File: src/rtl/tf_gen_seq.sv
`default_nettype none
// ============================================================================
//  Module   : tf_gen_seq
//  Purpose  : Sequencer for the twiddle-factor generator. A start pulse
//             issues one seed-write cycle, then steps every stage (l) and
//             every iteration depth (it_depth_cnt), draining the modular
//             multiplier pipeline for MUL_LAT cycles after each stage, and
//             finally pulses done.
//  Ports    : clk          - clock, rising edge
//             rst          - asynchronous reset, active-low
//             start        - one-cycle request, honoured only in IDLE
//             stall        - downstream not ready, freezes RUN
//             TF_ren       - generator read enable
//             TF_wen       - generator write (seed load) enable
//             it_depth_cnt - current iteration depth
//             l            - current stage
//             idx_bus      - 15 lane indices, lane k at [4k-1:4k-4]
//             busy         - high from WRITE through DONE
//             done         - one-cycle completion pulse
//  Revision : 1.0 - initial release
// ============================================================================
module tf_gen_seq #(
    parameter int IT_DEPTH  = 3,
    parameter int NUM_STAGE = 5,
    parameter int MUL_LAT   = 3
) (
    input  logic        clk,
    input  logic        rst,
    input  logic        start,
    input  logic        stall,
    output logic        TF_ren,
    output logic        TF_wen,
    output logic [2:0]  it_depth_cnt,
    output logic [2:0]  l,
    output logic [59:0] idx_bus,
    output logic        busy,
    output logic        done
);

    localparam int c_DRAIN_W = (MUL_LAT > 1) ? $clog2(MUL_LAT) : 1;

    localparam logic [2:0]           c_IT_LAST    = 3'(IT_DEPTH - 1);
    localparam logic [2:0]           c_L_LAST     = 3'(NUM_STAGE - 1);
    localparam logic [c_DRAIN_W-1:0] c_DRAIN_LAST = c_DRAIN_W'(MUL_LAT - 1);
    localparam logic [c_DRAIN_W-1:0] c_DRAIN_ONE  = c_DRAIN_W'(1);

    localparam logic [2:0] c_ST_IDLE  = 3'd0;
    localparam logic [2:0] c_ST_WRITE = 3'd1;
    localparam logic [2:0] c_ST_RUN   = 3'd2;
    localparam logic [2:0] c_ST_DRAIN = 3'd3;
    localparam logic [2:0] c_ST_DONE  = 3'd4;

    logic [2:0]           r_state;
    logic [2:0]           w_next;
    logic [2:0]           r_it;
    logic [2:0]           r_l;
    logic [3:0]           r_rot;
    logic [c_DRAIN_W-1:0] r_drain;

    // ------------------------------------------------------------------
    // State register
    // ------------------------------------------------------------------
    always_ff @(posedge clk or negedge rst) begin
        if (!rst) begin
            r_state <= c_ST_IDLE;
        end else begin
            r_state <= w_next;
        end
    end

    // ------------------------------------------------------------------
    // Next-state logic
    // ------------------------------------------------------------------
    always_comb begin
        w_next = r_state;
        case (r_state)
            c_ST_IDLE:  if (start) w_next = c_ST_WRITE;
            c_ST_WRITE: w_next = c_ST_RUN;
            c_ST_RUN:   if (!stall && (r_it == c_IT_LAST)) w_next = c_ST_DRAIN;
            c_ST_DRAIN: begin
                if (r_drain == c_DRAIN_LAST) begin
                    w_next = (r_l == c_L_LAST) ? c_ST_DONE : c_ST_RUN;
                end
            end
            c_ST_DONE:  w_next = c_ST_IDLE;
            default:    w_next = c_ST_IDLE;
        endcase
    end

    // ------------------------------------------------------------------
    // Counters: iteration depth, stage, rotation and drain length
    // ------------------------------------------------------------------
    always_ff @(posedge clk or negedge rst) begin
        if (!rst) begin
            r_it    <= 3'd0;
            r_l     <= 3'd0;
            r_rot   <= 4'd0;
            r_drain <= '0;
        end else begin
            case (r_state)
                c_ST_WRITE: begin
                    r_it <= 3'd0;
                    r_l  <= 3'd0;
                end
                c_ST_RUN: begin
                    if (!stall) begin
                        if (r_it == c_IT_LAST) begin
                            r_it    <= 3'd0;
                            r_drain <= '0;
                            // Lane rotation advances once per finished stage.
                            r_rot   <= (r_rot == 4'd14) ? 4'd0 : r_rot + 4'd1;
                        end else begin
                            r_it <= r_it + 3'd1;
                        end
                    end
                end
                c_ST_DRAIN: begin
                    if (r_drain == c_DRAIN_LAST) begin
                        r_drain <= '0;
                        if (r_l != c_L_LAST) r_l <= r_l + 3'd1;
                    end else begin
                        r_drain <= r_drain + c_DRAIN_ONE;
                    end
                end
                c_ST_DONE: begin
                    // Stage and rotation restart from zero for the next run.
                    r_l   <= 3'd0;
                    r_rot <= 4'd0;
                end
                default: ;
            endcase
        end
    end

    // ------------------------------------------------------------------
    // Output decode. TF_ren is gated by stall in the same cycle so that a
    // stalled RUN cycle never issues a read.
    // ------------------------------------------------------------------
    assign TF_ren       = (r_state == c_ST_RUN) && !stall;
    assign TF_wen       = (r_state == c_ST_WRITE);
    assign busy         = (r_state != c_ST_IDLE);
    assign done         = (r_state == c_ST_DONE);
    assign it_depth_cnt = r_it;
    assign l            = r_l;

    // Lane k index = (k-1+rot) mod 15; the sum never exceeds 28, so a single
    // conditional subtract is enough.
    for (genvar k = 1; k <= 15; k++) begin : g_lane
        logic [4:0] w_sum;
        assign w_sum = 5'(k - 1) + {1'b0, r_rot};
        assign idx_bus[4*k-1 -: 4] = (w_sum >= 5'd15) ? 4'(w_sum - 5'd15) : w_sum[3:0];
    end

endmodule
`default_nettype wire

File: config.mk
export PLATFORM = ihp-sg13g2
export DESIGN_NAME = tf_gen_seq
export DESIGN_NICKNAME = d
export VERILOG_FILES = /design/src/rtl/tf_gen_seq.sv
export SDC_FILE = /design/constraint.sdc
export NUM_CORES = 1
export LEC_CHECK = 0
export ABC_AREA = 1
export BUFFER_PORTS_ARGS = -buffer_cell sg13g2_buf_2
export CORE_MARGIN = 25
export CORE_UTILIZATION = 49
export CTS_CLUSTER_SIZE = 8
export DETAILED_ROUTE_END_ITERATION = 10
export GPL_TIMING_DRIVEN = 1
export HOLD_SLACK_MARGIN = 0.08
export PLACE_DENSITY = 0.88
export SETUP_SLACK_MARGIN = 0.5
export SLEW_MARGIN = 20
export SYNTH_ARGS = -nofsm -noshare
export SYNTH_HDL_FRONTEND = slang
export SYNTH_SLANG_ARGS = --single-unit
File: constraint.sdc
create_clock -name clk -period 1.09 [get_ports clk]
set_input_delay 0.0545 -clock clk [delete_from_list [all_inputs] [get_ports clk]]
set_output_delay 0.0545 -clock clk [all_outputs]
set_load 0.05 [all_outputs]
==> results_tabular.tex, run 1 <==
\begin{tabular}{lr}
\hline
Metric & Value \\
\hline
\multicolumn{2}{l}{\textbf{Clocking}} \\
Count of instances resized after the clock tree is built & between 150 and 200 \\
Number of levels in the clock H-tree & 2 \\
Clk sinks & 15 \\
Count of buffers added by post-CTS timing repair for setup & 62 \\
CTS hold repair buffers & 0 \\
Maximum buffer depth of the clock tree & 2 \\
Clock buffer count from CTS & 5 \\
Clock Tree Root & sg13g2\_buf\_4 \\
\multicolumn{2}{l}{\textbf{Yosys}} \\
Portion of synthesized cell area occupied by the leading cell type & 28.9\% \\
Cell variety after synth & 24 \\
Most repeated cell in the gate-level netlist after synthesis & sg13g2\_nor2\_1 \\
Combined area of all synthesized cells & about 2500 um2 \\
Synthesized instance count & 229 \\
Yosys top cell by area & sg13g2\_dfrbpq\_1 \\
Most numerous cell types in the synthesized netlist & 48 x sg13g2\_nor2\_1, 46 x sg13g2\_nand2\_1, 30 x sg13g2\_inv\_1 \\
Sequential share of the synthesized area & 28.9\% \\
Main flop type after synthesis & sg13g2\_dfrbpq\_1 \\
Syn\_nets & 233 \\
Yosys warning total & 1 \\
Main area contributors after synthesis & sg13g2\_dfrbpq\_1 29\%, sg13g2\_nor2\_1 14\%, sg13g2\_nand2\_1 13\% \\
Average cell area after synthesis & about 11 um2 \\
\#FFs+latches synth & 15 \\
\multicolumn{2}{l}{\textbf{Floorplanning}} \\
Cell row count & 18 \\
Die Span Y & approximately 120 um \\
Initial core utilization & 52.3\% \\
IO Pins & between 70 and 80 \\
Die width & roughly 120 um \\
\multicolumn{2}{l}{\textbf{Status}} \\
Run status & stopped before the end \\
Stage where the run ended & clock tree synthesis \\
First error in the log & [ERROR DPL-0038] Utilization greater than 100\%, impossible to legalize \\
\multicolumn{2}{l}{\textbf{Placed design}} \\
Pre-CTS WS & around 0.072 ns \\
Port-buffer cells & 73 \\
HPWL after detailed placement & 6330 um \\
Final weighted congestion in routability-driven placement & 0.581 \\
Count of placed standard cells including taps & 315 \\
\hline
\end{tabular}
==> metrics by stage <==
| stage | instance area [um2] | TNS (ns) |
|---|---|---|
| after detailed placement | 3520 | 0 |
| after global placement | 3520 | 0 |
| after floorplan | 2840 | -0.629 |
==> cell families after synthesis <==
kind of cell	Yosys count	share of synthesized area, %
AOI/OAI and AO/OA	32	12.1
xor gates and xnor gates	7	3.99
buffers and inverters	40	12.0
DFF	15	28.9
and+or+nand+nor	135	43.0
==> run 2: changes to the inputs <==
--- a/config.mk
+++ b/config.mk
@@ -7,14 +7,11 @@
 export LEC_CHECK = 0
 export ABC_AREA = 1
 export BUFFER_PORTS_ARGS = -buffer_cell sg13g2_buf_2
-export CORE_MARGIN = 25
-export CORE_UTILIZATION = 49
-export CTS_CLUSTER_SIZE = 8
+export CORE_AREA = 25 25 116 119
 export DETAILED_ROUTE_END_ITERATION = 10
+export DIE_AREA = 0 0 141 144
 export GPL_TIMING_DRIVEN = 1
-export HOLD_SLACK_MARGIN = 0.08
-export PLACE_DENSITY = 0.88
-export SETUP_SLACK_MARGIN = 0.5
+export PLACE_DENSITY_LB_ADDON = 0.15
 export SLEW_MARGIN = 20
 export SYNTH_ARGS = -nofsm -noshare
 export SYNTH_HDL_FRONTEND = slang
==> results_tabular.tex, run 2 <==
\begin{tabular}{lr}
\hline
Metric & Value \\
\hline
\multicolumn{2}{l}{\textbf{Clocking}} \\
Insertion delay to the later sink of the worst-skew pair & 0.18 ns \\
Clock buffer count from CTS & 5 \\
Clock-pin transition on the worst setup and hold timing paths & 0.04 ns \\
Maximum buffer depth of the clock tree & 2 \\
Clock Tree Root & sg13g2\_buf\_4 \\
Clock tree from TritonCTS & built \\
Number of levels in the clock H-tree & 2 \\
Clk sinks & 15 \\
\multicolumn{2}{l}{\textbf{Flow run}} \\
Number of max-cap violations & 0 \\
\multicolumn{2}{l}{\textbf{STA}} \\
Largest clock skew in the final design & about 0.0024 ns \\
Hold Fails Final Rpt & 0 \\
Share of the clock period used by the worst path & 101\% \\
Final critical-path setup slack & -0.00945 ns \\
Pins over their fanout limit & 0 \\
Setup repair after global routing missed its margin & yes \\
Slew Limit Fails & 0 \\
Final period demand of the worst path & 1.10 ns \\
Worst Max-Slew Pin Slew & 0.216 ns \\
Number of setup violations in the final report & 1 \\
Slew HR & approximately 91\% \\
Fmax achieved & 910 MHz \\
\multicolumn{2}{l}{\textbf{Yosys}} \\
Main flop type after synthesis & sg13g2\_dfrbpq\_1 \\
Sequential share of the synthesized area & 28.9\% \\
Most repeated cell in the gate-level netlist after synthesis & sg13g2\_nor2\_1 \\
Average cell area after synthesis & 11.1 um2 \\
Syn\_nets & 233 \\
Yosys warning total & 1 \\
Main area contributors after synthesis & sg13g2\_dfrbpq\_1 29\%, sg13g2\_nor2\_1 14\%, sg13g2\_nand2\_1 13\% \\
\#FFs+latches synth & 15 \\
Most numerous cell types in the synthesized netlist & 48 x sg13g2\_nor2\_1, 46 x sg13g2\_nand2\_1, 30 x sg13g2\_inv\_1 \\
Combined area of all synthesized cells & approximately 2500 um2 \\
Portion of synthesized cell area occupied by the leading cell type & 28.9\% \\
Yosys top cell by area & sg13g2\_dfrbpq\_1 \\
Synthesized instance count & 229 \\
Cell variety after synth & 24 \\
\multicolumn{2}{l}{\textbf{Cells and area}} \\
Number of inserted diodes & 0 \\
Fraction of final layout cells with drive strength greater than 1 & 45.8\% \\
Number of flip-flops in the largest register & 4 \\
Most frequent standard cell in the layout excluding fill and tap cells & sg13g2\_buf\_2 \\
Commonest non-fill, non-tap cells in the layout & 49 x sg13g2\_buf\_2, 43 x sg13g2\_nand2\_1, 38 x sg13g2\_buf\_1 \\
Final Instance Area & 4170 um2 \\
Register name with the most flops & r\_rot \\
Final-stage net count & 361 \\
P\&R area growth vs syn & 63.9\% \\
\multicolumn{2}{l}{\textbf{Drt}} \\
Wire length on Metal4 & 79 um \\
Antenna viol nets, final & 0 \\
Vias after detailed routing & 1850 \\
Mean number of vias per cell & 5.17 \\
Drt first-iter violations & 96 \\
Post-route Metal2 wirelength & around 4300 um \\
Length of routed Metal3 wiring & just over 4000 um \\
Wire length per cell after detailed routing & 23.8 um \\
Post-route DRC violation count & 0 \\
Detailed-routing iteration count for the pre-antenna-repair pass & 4 \\
Routed wire length & $\sim$8500 um \\
\multicolumn{2}{l}{\textbf{Floorplanning}} \\
IO Pins & 74 \\
Tap Count & 0 \\
Core Region & 8190 um2 \\
Die Span Y & 144 um \\
Initial core utilization & 31.1\% \\
Cell row count & 24 \\
Die width & 141 um \\
Die Footprint & 20300 um2 \\
\multicolumn{2}{l}{\textbf{Setup path}} \\
Critical Path Max Stage Delay & 0.24 ns \\
Crit start category & flip-flop \\
Register-to-register setup slack & roughly 0.070 ns \\
Critical path type & reg -> out \\
Cell seen most often among critical-path stages & sg13g2\_nand2\_2 \\
CP Cell Sequence & buf\_1 > nand2\_2 > nand2\_2 > nand2\_2 > nor2\_2 > a21oi\_2 > buf\_8 \\
Source of the worst register-to-register timing path & r\_rot[2] \\
Slowest-stage cell, CP & sg13g2\_dfrbpq\_2 \\
Required time worst endpoint & 1.04 ns \\
Reg2reg path depth & 8 \\
Crit Path Max Fanout & 7 \\
Worst r2r dst & r\_rot[1] \\
CP Data Arrival Time & 1.04 ns \\
Kind of end point of the critical path & output port \\
\multicolumn{2}{l}{\textbf{GRT}} \\
Global route overflow & 0 \\
Pin count of the biggest net entering global routing & 9 \\
Overall routing resource usage & 5.33\% \\
First-pass GRT wire length & 12200 um \\
Initial antenna violation count & 0 \\
Vias in the first global route & 1831 \\
\multicolumn{2}{l}{\textbf{Placed design}} \\
Total cell area at the placement stage & 3340 um2 \\
Pre-CTS WS & about 0.029 ns \\
Final weighted congestion in routability-driven placement & 0.593 \\
Port-buffer cells & 73 \\
HPWL after detailed placement & 6550 um \\
\multicolumn{2}{l}{\textbf{Min path}} \\
Min-delay worst type & in -> reg \\
Hold-critical path endpoint & it\_depth\_cnt[2] \\
Launch instance of the worst min-delay path & stall \\
Number of cells on the worst hold path & 4 \\
\multicolumn{2}{l}{\textbf{Status}} \\
Violations in the final reports & setup timing \\
Run status & finished, violations left \\
\hline
\end{tabular}
## run 2: cell counts after synthesis
Identical to the previous run, type by type.
## run 2: layout make-up
class	instances	area [um2]
fill	511	4010
inverter	33	214
multi-input combinational	174	1640
timing repair buffer	128	1480
clock inverter	1	5.44
clock buffer	7	87.1
sequential	15	744
## run 2: stage by stage
| stage | TNS [ns] | util (%) | hold WS (ns) | cells |
|---|---|---|---|---|
| final | -0.00945 | 51.0 | 0.0880 | 358 |
| after global routing | -1.11 | 51.0 | 0.125 | 358 |
| after CTS | -0.0124 | 45.1 | 0.0857 | 335 |
| after detailed placement | 0 | 40.8 | 0.285 | 315 |
| after global placement | 0 | 40.8 | 0.283 | 315 |
| after floorplan | -0.499 | - | 0.152 | 229 |
## run 2: worst max path at each step
stage	from	endpoint	slack [ns]	cells after the start
5_1_grt	r_rot[0]	idx_bus[26]	-0.07	7
6_report	r_rot[0]	idx_bus[22]	-0.009	7
2_1_floorplan	r_rot[3]	idx_bus[27]	-0.12	5
4_1_cts	r_rot[0]	idx_bus[40]	-0.01	6
3_3_place_gp	r_state[1]	l[0]	0.04	6
3_5_place_dp	r_state[1]	l[2]	0.03	6
## run 2: cells by family (layout without fill, tap and decap cells)
group | count (synthesis) | after routing | share of synthesized area (%)
XOR/XNOR | 7 | 7 | 3.99
AND/OR/NAND/NOR | 135 | 135 | 43.0
AO/OA/AOI/OAI | 32 | 32 | 12.1
buffers and inverters | 40 | 169 | 12.0
flip-flops | 15 | 15 | 28.9
## run 2: metal layers
| metal | up-vias | GRT usage, % | part of all wire (%) |
|---|---|---|---|
| Metal4 | 0 | 0 | 0.93 |
| Metal2 | 848 | 12.1 | 51 |
| Metal1 | 981 | - | - |
| Metal5 | - | 0 | 0 |
| Metal3 | 21 | 9.43 | 48 |
## run 2: critical path, delay by kind of cell, from the launching register on
kind | cells | cell delay [ns]
flops | 1 | 0.24
compound gates | 1 | 0.06
buf+inv | 2 | 0.20
simple gates | 4 | 0.37
## run 2: what timing repair did
action | CTS | global route
gates resized for setup | 29 | 55
hold buffers | 0 | 0
setup buffers | 12 | 23
setup endpoints to repair | 41 | 46
pin swaps | 5 | 12
Power of run 2 is left out: the tool's default activity adds up to more than one toggle a clock period on the data nets, which glitch-free logic cannot reach.
